--- src/rtl/ts_header_parser.sv ---
// MPEG-2 TS packet framer and header decoder with CC check and
// payload forwarding for one selected PID, plus QoS statistics.
module ts_header_parser #(
    parameter logic [12:0] FILTER_PID = 13'h0100,
    parameter int unsigned PKT_LEN    = 188,
    parameter int unsigned CNT_W      = 16
) (
    input  logic             clk,
    input  logic             rst,
    input  logic [7:0]       byte_in,
    input  logic             byte_valid,
    input  logic             sync_in,
    output logic             hdr_valid,
    output logic [12:0]      pid,
    output logic             tei,
    output logic             pusi,
    output logic [1:0]       tsc,
    output logic [1:0]       afc,
    output logic [3:0]       cc,
    output logic             cc_error,
    output logic             sync_err,
    output logic [7:0]       payload_out,
    output logic             payload_valid,
    output logic [CNT_W-1:0] pkt_count,
    output logic [CNT_W-1:0] err_count
);
    localparam int unsigned IDX_W = $clog2(PKT_LEN + 1);

    typedef enum logic [2:0] {HUNT, HDR1, HDR2, HDR3, BODY} state_t;

    state_t           state_q;
    logic [IDX_W-1:0] idx_q;
    logic             tei_s_q, pusi_s_q;
    logic [12:0]      pid_s_q;
    logic             cc_seen_q, dup_q, fwd_q;
    logic [3:0]       last_cc_q;

    logic             hdr_valid_q, tei_q, pusi_q, cc_error_q, sync_err_q;
    logic [12:0]      pid_q;
    logic [1:0]       tsc_q, afc_q;
    logic [3:0]       cc_q;
    logic [7:0]       payload_q;
    logic             payload_valid_q;
    logic [CNT_W-1:0] pkt_count_q, err_count_q;
    logic [CNT_W-1:0] pkt_count_d, err_count_d;

    logic             is_sync, bad_sync, at_end;
    logic             hdr_ev, sync_ev, cc_ev;
    logic             chk, cc_err_d, dup_d;
    logic [1:0]       n_err;
    logic [CNT_W:0]   pkt_sum, err_sum;

    assign is_sync  = sync_in && (byte_in == 8'h47);
    assign bad_sync = sync_in && (byte_in != 8'h47);
    // idx == PKT_LEN means the whole packet is in and a sync byte is due
    assign at_end   = (state_q == BODY) && (idx_q == IDX_W'(PKT_LEN));

    assign hdr_ev  = byte_valid && (state_q == HDR3) && !sync_in;
    assign sync_ev = byte_valid && (bad_sync ||
                     (is_sync && (state_q != HUNT) && !at_end) ||
                     (at_end && !is_sync));

    always_comb begin
        chk      = (pid_s_q == FILTER_PID) && !tei_s_q && (pid_s_q != 13'h1FFF);
        cc_err_d = 1'b0;
        dup_d    = 1'b0;
        if (chk && cc_seen_q) begin
            if (byte_in[4]) begin
                if (byte_in[3:0] == last_cc_q + 4'd1) begin
                    dup_d = 1'b0;
                end else if ((byte_in[3:0] == last_cc_q) && !dup_q) begin
                    dup_d = 1'b1;
                end else begin
                    cc_err_d = 1'b1;
                end
            end else begin
                cc_err_d = (byte_in[3:0] != last_cc_q);
            end
        end
    end

    assign cc_ev   = hdr_ev && cc_err_d;
    assign n_err   = {1'b0, cc_ev} + {1'b0, sync_ev};
    assign pkt_sum = {1'b0, pkt_count_q} + (CNT_W+1)'(hdr_ev);
    assign err_sum = {1'b0, err_count_q} + (CNT_W+1)'(n_err);
    assign pkt_count_d = pkt_sum[CNT_W] ? '1 : pkt_sum[CNT_W-1:0];
    assign err_count_d = err_sum[CNT_W] ? '1 : err_sum[CNT_W-1:0];

    always_ff @(posedge clk or posedge rst) begin
        if (rst) begin
            state_q         <= HUNT;
            idx_q           <= '0;
            tei_s_q         <= 1'b0;
            pusi_s_q        <= 1'b0;
            pid_s_q         <= '0;
            cc_seen_q       <= 1'b0;
            dup_q           <= 1'b0;
            fwd_q           <= 1'b0;
            last_cc_q       <= '0;
            hdr_valid_q     <= 1'b0;
            tei_q           <= 1'b0;
            pusi_q          <= 1'b0;
            pid_q           <= '0;
            tsc_q           <= '0;
            afc_q           <= '0;
            cc_q            <= '0;
            cc_error_q      <= 1'b0;
            sync_err_q      <= 1'b0;
            payload_q       <= '0;
            payload_valid_q <= 1'b0;
            pkt_count_q     <= '0;
            err_count_q     <= '0;
        end else begin
            hdr_valid_q     <= 1'b0;
            cc_error_q      <= 1'b0;
            sync_err_q      <= 1'b0;
            payload_valid_q <= 1'b0;
            if (byte_valid) begin
                sync_err_q  <= sync_ev;
                pkt_count_q <= pkt_count_d;
                err_count_q <= err_count_d;
                if (bad_sync) begin
                    state_q   <= HUNT;
                    idx_q     <= '0;
                    cc_seen_q <= 1'b0;
                end else if (is_sync) begin
                    state_q <= HDR1;
                    idx_q   <= IDX_W'(1);
                    if ((state_q != HUNT) && !at_end) cc_seen_q <= 1'b0;
                end else begin
                    unique case (state_q)
                        HUNT: begin
                        end
                        HDR1: begin
                            tei_s_q        <= byte_in[7];
                            pusi_s_q       <= byte_in[6];
                            pid_s_q[12:8]  <= byte_in[4:0];
                            state_q        <= HDR2;
                            idx_q          <= IDX_W'(2);
                        end
                        HDR2: begin
                            pid_s_q[7:0] <= byte_in;
                            state_q      <= HDR3;
                            idx_q        <= IDX_W'(3);
                        end
                        HDR3: begin
                            hdr_valid_q <= 1'b1;
                            cc_error_q  <= cc_err_d;
                            pid_q       <= pid_s_q;
                            tei_q       <= tei_s_q;
                            pusi_q      <= pusi_s_q;
                            tsc_q       <= byte_in[7:6];
                            afc_q       <= byte_in[5:4];
                            cc_q        <= byte_in[3:0];
                            fwd_q       <= (pid_s_q == FILTER_PID) && !tei_s_q
                                           && byte_in[4];
                            if (chk) begin
                                cc_seen_q <= 1'b1;
                                last_cc_q <= byte_in[3:0];
                                dup_q     <= dup_d;
                            end
                            state_q <= BODY;
                            idx_q   <= IDX_W'(4);
                        end
                        BODY: begin
                            if (at_end) begin
                                state_q   <= HUNT;
                                idx_q     <= '0;
                                cc_seen_q <= 1'b0;
                            end else begin
                                idx_q <= idx_q + IDX_W'(1);
                                if (fwd_q) begin
                                    payload_q       <= byte_in;
                                    payload_valid_q <= 1'b1;
                                end
                            end
                        end
                        default: begin
                            state_q <= HUNT;
                            idx_q   <= '0;
                        end
                    endcase
                end
            end
        end
    end

    assign hdr_valid     = hdr_valid_q;
    assign pid           = pid_q;
    assign tei           = tei_q;
    assign pusi          = pusi_q;
    assign tsc           = tsc_q;
    assign afc           = afc_q;
    assign cc            = cc_q;
    assign cc_error      = cc_error_q;
    assign sync_err      = sync_err_q;
    assign payload_out   = payload_q;
    assign payload_valid = payload_valid_q;
    assign pkt_count     = pkt_count_q;
    assign err_count     = err_count_q;
endmodule

--- config.mk ---
export PLATFORM = asap7
export DESIGN_NAME = ts_header_parser
export DESIGN_NICKNAME = d
export VERILOG_FILES = /design/src/rtl/ts_header_parser.sv
export SDC_FILE = /design/constraint.sdc
export NUM_CORES = 1
export LEC_CHECK = 0
export BUFFER_PORTS_ARGS = -buffer_cell BUFx4_ASAP7_75t_R
export CAP_MARGIN = 30
export CORE_MARGIN = 1
export CORE_UTILIZATION = 32
export CORNER = WC
export CTS_CLUSTER_SIZE = 8
export DETAILED_ROUTE_END_ITERATION = 10
export SYNTH_ARGS = -nofsm -noshare
export SYNTH_HDL_FRONTEND = slang
export SYNTH_SLANG_ARGS = --single-unit
--- constraint.sdc ---
# times in ps, capacitances in fF
create_clock -name clk -period 800 [get_ports clk]
set_clock_uncertainty 5 [all_clocks]
set_input_delay 0 -clock clk [delete_from_list [all_inputs] [get_ports clk]]
set_output_delay 0 -clock clk [all_outputs]
set_load 1 [all_outputs]
# --- Word-level counts from Yosys, hierarchy flattened ---
# Index checks and enable logic that the tools add are counted.
classes:
  order_cmp: 0
  n_eq_ne: 16
  n_mux: 39
  div: 0
  shifts: 0
  multipliers: 0
  reduce_logical: 34
  add_sub_neg: 5
  bitwise: 3
ops:
  columns: ["op", "count"]
  rows:
  - ["$pmux W8 S5", 1]
  - ["$mux W16", 2]
  - ["$mux W1", 28]
  - ["$mux W8", 3]
  - ["$add A16 B1 Y17", 1]
  - ["$add A16 B2 Y17", 1]
  - ["$logic_and A1 B1 Y1", 16]
  - ["$pmux W3 S5", 1]
  - ["$eq A13 B9 Y1 const B", 1]
  - ["$ne A13 B13 Y1 const B", 1]
  - ["$reduce_and A4 Y1", 3]
  - ["$reduce_and A5 Y1", 2]
  - ["$mux W3", 3]
  - ["$add A8 B1 Y8 const B", 1]
  - ["$eq A4 B4 Y1", 2]
  - ["$eq A8 B7 Y1 const B", 1]
  - ["$eq A8 B8 Y1 const B", 1]
  - ["$ne A4 B4 Y1 const B", 2]
  - ["$ne A8 B7 Y1 const B", 1]
  - ["$eq A3 B2 Y1 const B", 2]
  - ["$reduce_and A6 Y1", 1]
  - ["$logic_not A1 Y1", 5]
  - ["$add A4 B1 Y4 const B", 1]
  - ["$ne A4 B4 Y1", 1]
  - ["other kinds (13)", 16]
totals:
  rom_bits: 0
  ramBits: 0
  latch_bits: 0
  output_inout_bits: 67
  mem_count: 0
  register_bits: 100

# --- Longest topological paths before layout ---
# Gate-level depths: netlist of run 1.
logic_depth:
  word_depth: 10
  ltp_mapped: 14
  depth_no_buf: 10

# --- Worst setup path before layout of run 1 ---
# No wires, ideal clock.
synth_path:
  path_kind: "reg-to-reg"
  from: "register state_q[2]"
  to: "register err_count_q[3], in the netlist err_count[3]"
  setup_slack_ps: 17.9
  required_ps: 761.7
  t_arrival_ps: 743.8
  setup_time_ps: 33.3
  stages_incl_launch_ff: 15
  synth_period_minus_slack_ps: 782.1
  cell_sequence: "DFFASRHQNx1 > INVx1 > OR4x1 > BUFx3 > INVx1 > AND3x1 > OA211x2 > BUFx2 > FAx1 > OR5x1 > BUFx6f > OR5x2 > NOR3x2 > BUFx6f > OR2x6"
synth_between:
  elab_chain_len: 10
  elab_cells_between_ends: 17
  cone_classes: "add/sub: 2; eq/ne: 2; mux: 1; reduce/logical: 12"
synth_lines:
  columns: ["item", "line_no", "rtl"]
  rows:
  - ["start: declaration", "31", "state_t state_q;"]
  - ["start signal: assignment", "91", "state_q <= HUNT;"]
  - ["start signal: assignment", "123", "state_q <= HUNT;"]
  - ["start signal: assignment", "127", "state_q <= HDR1;"]
  - ["$eq A3 B3 Y1", "56", "assign at_end = (state_q == BODY) && (idx_q == IDX_W'(PKT_LEN));"]
  - ["$logic_and A1 B1 Y1", "56", null]
  - ["$logic_not A1 Y1", "60", "(is_sync && (state_q != HUNT) && !at_end) ||"]
  - ["$logic_and A1 B1 Y1", "60", null]
  - ["$logic_or A1 B1 Y1", "59", "assign sync_ev = byte_valid && (bad_sync ||"]
  - ["$logic_or A1 B1 Y1", "60", null]
  - ["$logic_and A1 B1 Y1", "59", null]
  - ["$add A1 B1 Y2 (*)", "83", "assign n_err = {1'b0, cc_ev} + {1'b0, sync_ev};"]
  - ["$add A16 B2 Y17 (*)", "85", "assign err_sum = {1'b0, err_count_q} + (CNT_W+1)'(n_err);"]
  - ["$mux W16 (*)", "87", "assign err_count_d = err_sum[CNT_W] ? '1 : err_sum[CNT_W-1:0];"]
  - ["end signal: assignment", "121", "err_count_q <= err_count_d;"]
  - ["end: declaration", "44", "logic [CNT_W-1:0] pkt_count_q, err_count_q;"]
# Mark *: on every way between the ends. The rest lies on a longest branch, timed or not.
# A chain may end at the register's enable or synchronous reset.

# --- Worst setup path after layout of run 1 ---
layout_path:
  from: "register pid_s_q[11]"
  to: "register err_count_q[9], in the netlist err_count[9]"
layout_between:
  elab_chain_len: 9
  elab_cells_between_ends: 10
  cone_classes: "add/sub: 2; eq/ne: 2; mux: 2; reduce/logical: 4"
layout_lines:
  columns: ["item", "line_no", "rtl"]
  rows:
  - ["start: declaration", "34", "logic [12:0] pid_s_q;"]
  - ["start signal: assignment", "137", "pid_s_q[12:8] <= byte_in[4:0];"]
  - ["$eq A13 B9 Y1", "64", "chk = (pid_s_q == FILTER_PID) && !tei_s_q && (pid_s_q != 13'h1FFF);"]
  - ["$logic_and A1 B1 Y1", "64", null]
  - ["$logic_and A1 B1 Y1 (*)", "64", null]
  - ["$logic_and A1 B1 Y1 (*)", "67", "if (chk && cc_seen_q) begin"]
  - ["$mux W1 (*)", "67", null]
  - ["$logic_and A1 B1 Y1 (*)", "82", "assign cc_ev = hdr_ev && cc_err_d;"]
  - ["$add A1 B1 Y2 (*)", "83", null]
  - ["$add A16 B2 Y17 (*)", "85", null]
  - ["$mux W16 (*)", "87", null]
# Marked as above.

==> impl_metrics.py, run 1 <==
metrics = {
    "synth": {
        "yosys_warnings": 1,
        "synth_top_cell_by_area": "DFFASRHQNx1",
        "synth-simple-area-share_pct": 21.3,
        "yosysUniqueCellTypes": 38,
        "ys_ff_latch": 100,
        "yosysTopAreaCellShare_pct": 50.4,
        "synth_compound_area_share_pct": 15.7,
        "synthTopCellsByArea": "DFFASRHQNx1 50%, OA21x2 7.7%, NAND2x1 6.0%, INVx1 5.2%, XNOR2x2 3.2%",
        "syn_area_um2": 75.2,
        "yosysSeqAreaShare_pct": 50.4,
        "synth-main-ff-cell": "DFFASRHQNx1",
        "synthAdderAreaFrac_pct": 0.271,
        "synth_comb_area_leader": "simple AND/OR/NAND/NOR gates",
        "avgSynthCellArea_um2": 0.146,
        "async_flop_share_pct": 100,
        "synthCells": 515,
        "synthXorXnorAreaFrac_pct": 4.05,
    },
    "die": {
        "io_pins": 79,
        "die-area_um2": 300,
        "num_rows": 56,
        "die_y_um": 17.3,
        "start_util_pct": 32.6,
        "design.core.area_um2": 231,
        "die_x_um": 17.3,
    },
    "finish": {
        "stdcell_count": 829,
        "drive_gt1_share_pct": 37.1,
        "diodes": 0,
        "area_delta_synth_final_pct": 23.5,
        "layout.nets": 725,
    },
    "setup_path": {
        "reg2reg_depth": 10,
        "path_cells": "AND4x1 -> AND4x1 -> AND2x2 -> AND3x1 -> OA211x2 -> FAx1 -> OR5x1 -> OR5x2 -> NOR3x2 -> OR2x4",
        "r2r_end": "err_count[9]$_DFFE_PP0P_",
        "required_ps": 866,
        "cpMaxStageDelayCell": "DFFASRHQNx1",
        "ff2ff_setup_slack_ps": 45,
        "cp.arrival_ps": 820,
        "path_class": "flop to flop",
        "critPathMaxStageDelay_ps": 110,
        "path_delay_family": "simple AND/OR/NAND/NOR gates",
        "cp_max_fo": 12,
        "r2r_start": "pid_s_q[11]$_DFFE_PP0P_",
        "critical_path.startpoint_type": "flop",
        "crit_top_cell": "AND4x1",
        "critPathCaptureType": "flop",
        "cp.buffers_inverters": 0,
    },
    "place": {
        "dp_slack_ps": 52.4,
        "dp.final_hpwl_um": 1050,
        "gp_congestion": 0.549,
        "placed_cells": 783,
        "io_buffers": 78,
    },
    "grt": {
        "grt_pass1_vias": 4943,
        "grt_max_degree": 56,
        "grt-ovfl-total": 0,
        "grtUsageTotal_pct": 6.41,
        "grt_pass1_wl_um": 2480,
    },
    "routing": {
        "post_drt_wl_per_cell_um": 1.87,
        "drc_errors": 0,
        "drt_iter0_drc": 75,
        "firstDrtPassIters": 3,
        "avgViaCountPerCell": 6.23,
        "drtAntennaViolNets": 0,
        "vias": 5163,
        "drt_wl_total_um": 1550,
    },
    "pwr": {
        "p_per_area_nw_per_um2": 4400,
        "leakage_uw": 0.913,
        "finalPower_uw": 409,
        "peakVddDrop_mv": 1.54,
    },
    "cts": {
        "h-tree-depth": 3,
        "ctsResizeCount": 0,
        "root_buffer": "BUFx4",
        "cts_tree": "built",
        "cts_made_buffers": 9,
        "insertion_delay_ps": 98,
        "clk_path_buf_depth": 2,
        "clock-sinks": 100,
        "postCtsSetupRepairBufs": 0,
        "cts.clk_slew.worst_paths_ps": 41,
    },
    "run": {
        "max_cap_viol_count": 0,
    },
    "timing": {
        "drv_slew": 0,
        "rsz0062_at_grt": "false",
        "timing.slew.headroom_pct": 21.4,
        "setup_viol": 0,
        "worst_slack_ps": 45.5,
        "final_hold_viol_count": 0,
        "period_minus_slack_ps": 755,
        "hold_ws_ps": 3.00,
        "setup_tns_ps": 0,
        "tightest_slew_ps": 252,
        "fmax_ghz": 1.33,
        "fin_crit_sh_pct": 94.3,
    },
    "min_path": {
        "hold_class": "primary input to asynchronous set/reset pin",
    },
    "run_status": {
        "outcome": "finished clean",
    },
}
## worst reg2reg max path, stage delays in order (launching register included)
cell         delay (ps)
DFFASRHQNx1         110
AND4x1               53
AND4x1               58
AND2x2               51
AND3x1               44
OA211x2              49
FAx1                 49
OR5x1                89
OR5x2               108
NOR3x2               53
OR2x4                61
## kinds of logic (layout without fill, tap and decap cells)
family / after synthesis / count (layout)
AO/OA/AOI/OAI: 110 / 110
XOR/XNOR: 19 / 19
adder cells (fa/ha/maj): 1 / 1
buffers and inverters: 118 / 221
flip-flops: 100 / 100
other: 1 / 100
AND/OR/NAND/NOR: 166 / 166
## per-layer routing
layer | up-vias | track usage, % | routed length [um]
M1 | 1959 | - | -
M2 | 2905 | 14.4 | 594
M3 | 238 | 13.3 | 796
M4 | 61 | 1.47 | 103
M5 | 0 | 2.21 | 55
M6 | 0 | 0 | 0
M7 | - | 0 | 0
## sequential cells by signal, indices dropped and copies added (netlist names), 4 cells and up
signal,count
idx_q,8
pid,13
last_cc_q,4
payload_out,8
err_count,16
pkt_count,16
cc,4
pid_s_q,13
## placed cells by master (no fill, tap or decap), types with 18 or more instances in the layout
cell type    Yosys  routed
DFFASRHQNx1    100     100
TIEHIx1          1     100
INVx1           89      87
BUFx4            0      87
OA21x2          57      57
NAND2x1         52      52
BUFx2           23      39
OR2x2           23      23
OR3x1           20      20
OAI21x1         18      18
## through the flow
| stage | utilization [%] | instance area (um^2) |
|---|---|---|
| after detailed placement | 38.6 | 89.1 |
| after global routing | 40.2 | 92.9 |
| final | 40.2 | 92.9 |
| after CTS | 40.1 | 92.7 |
| after global placement | 38.6 | 89.1 |
| after floorplan | - | 79.6 |
## what timing repair did
item | 4_1_cts | 5_1_grt
endpoints found under the setup margin | 0 | 0
hold buffers | 27 | 3
endpoints found under the hold margin | 97 | 3
## synthesized netlist by cell type (all sizes together), types with 2 or more instances
master	instances
NAND2	52
OA21	57
OR4	17
OR5	12
OR3	20
OR2	28
NOR2	13
INV	89
AND2	9
BUF	29
OAI22	2
DFFASRHQN	100
AO21	21
OA211	4
XNOR2	15
XOR2	4
NOR3	2
AND3	5
OAI21	18
AND4	5
AOI21	3
AND5	2
## final cells by class
| type | count | area [um^2] |
|---|---|---|
| tie cells | 100 | 4.37 |
| fillers | 1181 | 138 |
| clock buffers | 13 | 1.44 |
| multi-input cells | 296 | 31.0 |
| well taps | 112 | 3.27 |
| inverters | 89 | 3.95 |
| repair buffers | 116 | 10.7 |
| flip-flops and latches | 100 | 37.9 |
| clock inverters | 3 | 0.233 |
## power breakdown
part | internal (uW) | switching [uW]
clock network | 26.5 | 37.5
logic | 98.5 | 61.8
registers | 156 | 27.5
## how the worst max path moves through the flow
stage	startpoint	end	cells after the start
after floorplan	state_q[2]$_DFFE_PP0P_	err_count[3]$_DFFE_PP0P_	14
after global placement	tei_s_q$_DFFE_PP0P_	err_count[9]$_DFFE_PP0P_	10
after detailed placement	pid_s_q[11]$_DFFE_PP0P_	err_count[9]$_DFFE_PP0P_	10
after CTS	pid_s_q[11]$_DFFE_PP0P_	err_count[9]$_DFFE_PP0P_	10
after global routing	pid_s_q[11]$_DFFE_PP0P_	err_count[9]$_DFFE_PP0P_	10
final	pid_s_q[11]$_DFFE_PP0P_	err_count[9]$_DFFE_PP0P_	10
Power figures use the tool's default switching activity.
==> run 2: changes to the inputs <==
--- a/config.mk
+++ b/config.mk
@@ -6,12 +6,14 @@
 export NUM_CORES = 1
 export LEC_CHECK = 0
 export BUFFER_PORTS_ARGS = -buffer_cell BUFx4_ASAP7_75t_R
-export CAP_MARGIN = 30
+export CELL_PAD_IN_SITES_DETAIL_PLACEMENT = 1
+export CELL_PAD_IN_SITES_GLOBAL_PLACEMENT = 2
 export CORE_MARGIN = 1
-export CORE_UTILIZATION = 32
+export CORE_UTILIZATION = 30
 export CORNER = WC
 export CTS_CLUSTER_SIZE = 8
 export DETAILED_ROUTE_END_ITERATION = 10
+export PLACE_DENSITY_LB_ADDON = 0.1
 export SYNTH_ARGS = -nofsm -noshare
 export SYNTH_HDL_FRONTEND = slang
 export SYNTH_SLANG_ARGS = --single-unit
==> impl_metrics.py, run 2 (synthesis results as in run 1) <==
metrics = {
    "routing": {
        "vias": 5133,
        "drt_wl_total_um": 1670,
        "avgViaCountPerCell": 6.17,
        "firstDrtPassIters": 3,
        "drtAntennaViolNets": 0,
        "drc_errors": 0,
        "post_drt_wl_per_cell_um": 2.01,
        "drt_iter0_drc": 147,
    },
    "finish": {
        "layout.nets": 724,
        "final_cell_mix": "100 x DFFASRHQNx1, 100 x TIEHIx1, 87 x INVx1, 87 x BUFx4, 57 x OA21x2",
        "drive_gt1_share_pct": 37.0,
        "area_delta_synth_final_pct": 23.5,
        "diodes": 0,
    },
    "grt": {
        "grtUsageTotal_pct": 6.54,
        "grt_pass1_wl_um": 2690,
        "grt-ovfl-total": 0,
        "grt_max_degree": 59,
        "grt_pass1_vias": 5097,
    },
    "timing": {
        "fin_crit_sh_pct": 95.7,
        "setup_tns_ps": 0,
        "hold_ws_ps": 7.67,
        "final_hold_viol_count": 0,
        "tightest_slew_ps": 250,
        "fmax_ghz": 1.31,
        "drv_slew": 0,
        "timing.slew.headroom_pct": 21.7,
        "period_minus_slack_ps": 766,
        "rsz0062_at_grt": "false",
        "setup_viol": 0,
    },
    "setup_path": {
        "cp.arrival_ps": 834,
        "cpMaxStageDelayCell": "DFFASRHQNx1",
        "critical_path.startpoint_type": "flop",
        "crit_top_cell": "AND4x1",
        "critPathCaptureType": "flop",
        "cp.buffers_inverters": 0,
        "path_cells": "AND4x1 -> AND4x1 -> AND2x2 -> AND3x1 -> OA211x2 -> FAx1 -> OR5x1 -> OR5x2 -> NOR3x2 -> OR2x4",
        "critPathMaxStageDelay_ps": 111,
        "path_delay_family": "simple AND/OR/NAND/NOR gates",
        "required_ps": 868,
        "cp_max_fo": 12,
        "path_class": "flop to flop",
    },
    "die": {
        "die-area_um2": 318,
        "die_y_um": 17.8,
        "num_rows": 58,
        "io_pins": 79,
        "design.core.area_um2": 247,
        "start_util_pct": 30.5,
        "die_x_um": 17.8,
    },
    "run": {
        "max_cap_viol_count": 0,
    },
    "cts": {
        "root_buffer": "BUFx4",
        "postCtsSetupRepairBufs": 0,
        "cts_tree": "built",
        "cts.clk_slew.worst_paths_ps": 45,
        "ctsResizeCount": 0,
        "clock-sinks": 100,
        "insertion_delay_ps": 98,
        "cts_made_buffers": 9,
        "h-tree-depth": 3,
        "clk_path_buf_depth": 2,
    },
    "place": {
        "io_buffers": 78,
        "dp.final_hpwl_um": 1150,
        "gp_congestion": 0.534,
    },
    "min_path": {
        "hold_class": "primary input to flop",
    },
    "pwr": {
        "peakVddDrop_mv": 1.30,
        "finalPower_uw": 408,
        "p_per_area_nw_per_um2": 4390,
        "leakage_uw": 0.911,
    },
    "run_status": {
        "outcome": "finished clean",
    },
}
run 2: cell types whose count changed in the layout (fill, tap and decap cells not counted), sizes merged:
cell,before,now
BUF,129,126
INV,92,94
run 2: what timing repair did:
action | 4_1_cts | 5_1_grt
hold buffers | 27 | 2
setup endpoints to repair | 0 | 0
hold endpoints to repair | 100 | 5
run 2: path summary, 6_finish.rpt:
check / start / endpoint / slack, ps / cells after the start
setup / recovery: pid_s_q[11]$_DFFE_PP0P_ / err_count[7]$_DFFE_PP0P_ / 34 / 10
hold / removal: byte_in[7] / pid_s_q[7]$_DFFE_PP0P_ / 8 / 4
setup reg to reg: pid_s_q[11]$_DFFE_PP0P_ / err_count[7]$_DFFE_PP0P_ / 34 / 10
hold reg to reg: fwd_q$_DFFE_PP0P_ / fwd_q$_DFFE_PP0P_ / 78 / 1
max in group asynchronous: rst / cc_seen_q$_DFFE_PP0P_ / 541 / 6
min in group asynchronous: rst / hdr_valid$_DFF_PP0_ / 27 / 5
run 2: tightest hold or removal path: stages:
cell and delay [ps]:
BUFx2 23, BUFx4 40, BUFx2 39, OA21x2 38
run 2: layer usage:
metal,GRT usage [%],vias up,routed length (um),share of wire (%)
M5,1.56,0,43,2.6
M4,1.64,59,72,4.3
M1,-,1957,-,-
M7,0,-,0,0
M6,0,0,0,0
M2,15.2,2950,710,42
M3,13.5,167,845,51
run 2: per-stage QoR:
stage / instances / worst slack, ps / utilization, % / cell area [um^2]
finish: 832 / 34.2 / 37.6 / 92.9
detailed placement: 787 / 37.7 / 36.1 / 89.2
global route: 832 / 12.9 / 37.6 / 92.9
global placement: 787 / 50.8 / 36.1 / 89.2
CTS: 830 / 31.8 / 37.6 / 92.8
floorplan: 614 / 17.9 / - / 79.6
run 2: area by class of cell:
type                    count  area [um^2]
multi-input cells         296         31.0
repair buffers            115         10.7
inverters                  89         3.95
fillers                  1498          154
well taps                 116         3.38
clock buffers              11         1.20
flip-flops and latches    100         37.9
tie cells                 100         4.37
clock inverters             5        0.423
run 2: report_power, final:
group / total [uW] / internal (uW) / leakage [uW] / switching (uW)
combinational: 160 / 98.4 / 0.637 / 61.5
sequential: 184 / 156 / 0.247 / 27.6
clock: 64.0 / 23.6 / 0.0268 / 40.5
==> run 3: changes to the inputs <==
--- a/config.mk
+++ b/config.mk
@@ -8,7 +8,7 @@
 export BUFFER_PORTS_ARGS = -buffer_cell BUFx4_ASAP7_75t_R
 export CELL_PAD_IN_SITES_DETAIL_PLACEMENT = 1
 export CELL_PAD_IN_SITES_GLOBAL_PLACEMENT = 2
-export CORE_MARGIN = 1
+export CORE_MARGIN = 0.5
 export CORE_UTILIZATION = 30
 export CORNER = WC
 export CTS_CLUSTER_SIZE = 8
==> impl_metrics.py, run 3 (synthesis results as in run 1) <==
metrics = {
    "die": {
        "design.core.area_um2": 247,
        "start_util_pct": 30.5,
        "die_x_um": 16.8,
        "die_y_um": 16.8,
        "io_pins": 79,
        "die-area_um2": 283,
        "num_rows": 58,
    },
    "cts": {
        "cts.clk_slew.worst_paths_ps": 42,
        "h-tree-depth": 3,
        "ctsResizeCount": 0,
        "clock-sinks": 100,
        "cts_tree": "built",
        "cts_made_buffers": 9,
        "clk_path_buf_depth": 2,
        "insertion_delay_ps": 98,
        "root_buffer": "BUFx4",
    },
    "setup_path": {
        "cp.arrival_ps": 822,
        "cp_max_fo": 12,
        "r2r_end": "err_count[7]$_DFFE_PP0P_",
        "critPathLaunch": "pid_s_q[11]$_DFFE_PP0P_",
        "path_class": "flop to flop",
        "required_ps": 868,
        "reg2reg_depth": 10,
        "critPathCaptureType": "flop",
        "critical_path.startpoint_type": "flop",
        "r2r_start": "pid_s_q[11]$_DFFE_PP0P_",
        "ff2ff_setup_slack_ps": 45,
    },
    "min_path": {
        "hold_class": "primary input to asynchronous set/reset pin",
    },
    "routing": {
        "firstDrtPassIters": 4,
        "vias": 5193,
        "drc_errors": 0,
        "drt_wl_total_um": 1640,
        "avgViaCountPerCell": 6.27,
        "post_drt_wl_per_cell_um": 1.98,
        "drtAntennaViolNets": 0,
        "drt_iter0_drc": 113,
    },
    "finish": {
        "layout.nets": 723,
        "diodes": 0,
        "fill_cells": 1488,
        "drive_gt1_share_pct": 36.7,
        "area_delta_synth_final_pct": 23.1,
        "post-route-util_pct": 37.5,
        "final_cell_mix": "100 x DFFASRHQNx1, 100 x TIEHIx1, 87 x INVx1, 87 x BUFx4, 57 x OA21x2",
    },
    "pwr": {
        "switchingPower_uw": 126,
        "leakage_uw": 0.907,
        "seqPwrFrac_pct": 45.4,
        "p_int_uw": 277,
        "swShare_pct": 31.1,
        "peakVddDrop_mv": 1.27,
        "pwr-share-comb_pct": 39.8,
        "clkPwrFrac_pct": 14.9,
        "p_per_area_nw_per_um2": 4360,
    },
    "timing": {
        "drv_slew": 0,
        "rsz0062_at_grt": "false",
        "tightest_slew_ps": 256,
        "setup_tns_ps": 0,
        "period_minus_slack_ps": 755,
        "fin_crit_sh_pct": 94.3,
        "setup_viol": 0,
        "final_hold_viol_count": 0,
        "hold_ws_ps": 2.66,
        "timing.slew.headroom_pct": 20.1,
        "fmax_ghz": 1.33,
    },
    "run": {
        "max_cap_viol_count": 0,
    },
    "grt": {
        "grt_pass1_wl_um": 2650,
        "grt_max_degree": 58,
        "grtUsageTotal_pct": 7.33,
        "grt_pass1_vias": 5222,
        "grt-ovfl-total": 0,
    },
    "place": {
        "dp.final_hpwl_um": 1100,
        "gp_congestion": 0.541,
        "io_buffers": 78,
    },
    "run_status": {
        "outcome": "finished clean",
    },
}
## run 3: cell count changes in the layout (fill, tap and decap cells not counted)
| cell | change |
|---|---|
| BUFx8 | +2 |
| INVx6 | -1 |
| INVx3 | -1 |
| BUFx10 | -1 |
| INVx4 | -1 |
| BUFx2 | -2 |
## run 3: repair_timing
item / in CTS / in global routing
setup endpoints to repair: 0 / 0
setup buffers: 0 / 0
hold buffers: 25 / 2
endpoints found under the hold margin: 99 / 4
## run 3: metal layers
metal  vias up  wire, um  GRT usage [%]
M4          56        70           1.65
M7           -         0              0
M6           0         0              0
M2        3003       683           16.4
M5           0        43           2.16
M1        1952         -              -
M3         182       845           15.4
## run 3: critical path: stages (launching register included)
cell         delay [ps]
DFFASRHQNx1         108
AND4x1               54
AND4x1               55
AND2x2               50
AND3x1               45
OA211x2              50
FAx1                 49
OR5x1                89
OR5x2               108
NOR3x2               54
OR2x4                61
## run 3: power by group through the flow
stage          combinational, uW  sequential [uW]  clock (uW)
6_report                     161              183        60.1
5_1_grt                      170              186        65.1
4_1_cts                      163              184        61.9
3_5_place_dp                 160              187           0
3_3_place_gp                 159              187           0
2_1_floorplan                106              183           0
## run 3: worst max path at each step
stage                               endpoint  slack (ps)
floorplan           err_count[3]$_DFFE_PP0P_          18
detailed placement  err_count[9]$_DFFE_PP0P_          41
global route        err_count[9]$_DFFE_PP0P_          11
CTS                 err_count[7]$_DFFE_PP0P_          35
global placement    err_count[9]$_DFFE_PP0P_          47
finish              err_count[7]$_DFFE_PP0P_          45
## run 3: final cells by class
cell class | count | area [um^2] | share of cell area, %
sequential | 100 | 37.9 | 40.9
multi-input combinational | 296 | 31.0 | 33.5
timing repair buffer | 114 | 10.6 | 11.4
tie | 100 | 4.37 | 4.72
inverter | 89 | 3.95 | 4.26
tap | 116 | 3.38 | 3.65
clock buffer | 11 | 1.27 | 1.37
clock inverter | 2 | 0.146 | 0.157
## run 3: stage by stage
stage | instance area (um^2) | std cells | worst slack [ps] | power (uW)
final | 92.7 | 828 | 45.5 | 404
after global routing | 92.7 | 828 | 11.5 | 421
after CTS | 92.5 | 826 | 34.8 | 408
after detailed placement | 89.3 | 788 | 41.3 | 346
after global placement | 89.3 | 788 | 47.2 | 345
after floorplan | 79.6 | 614 | 17.9 | 289
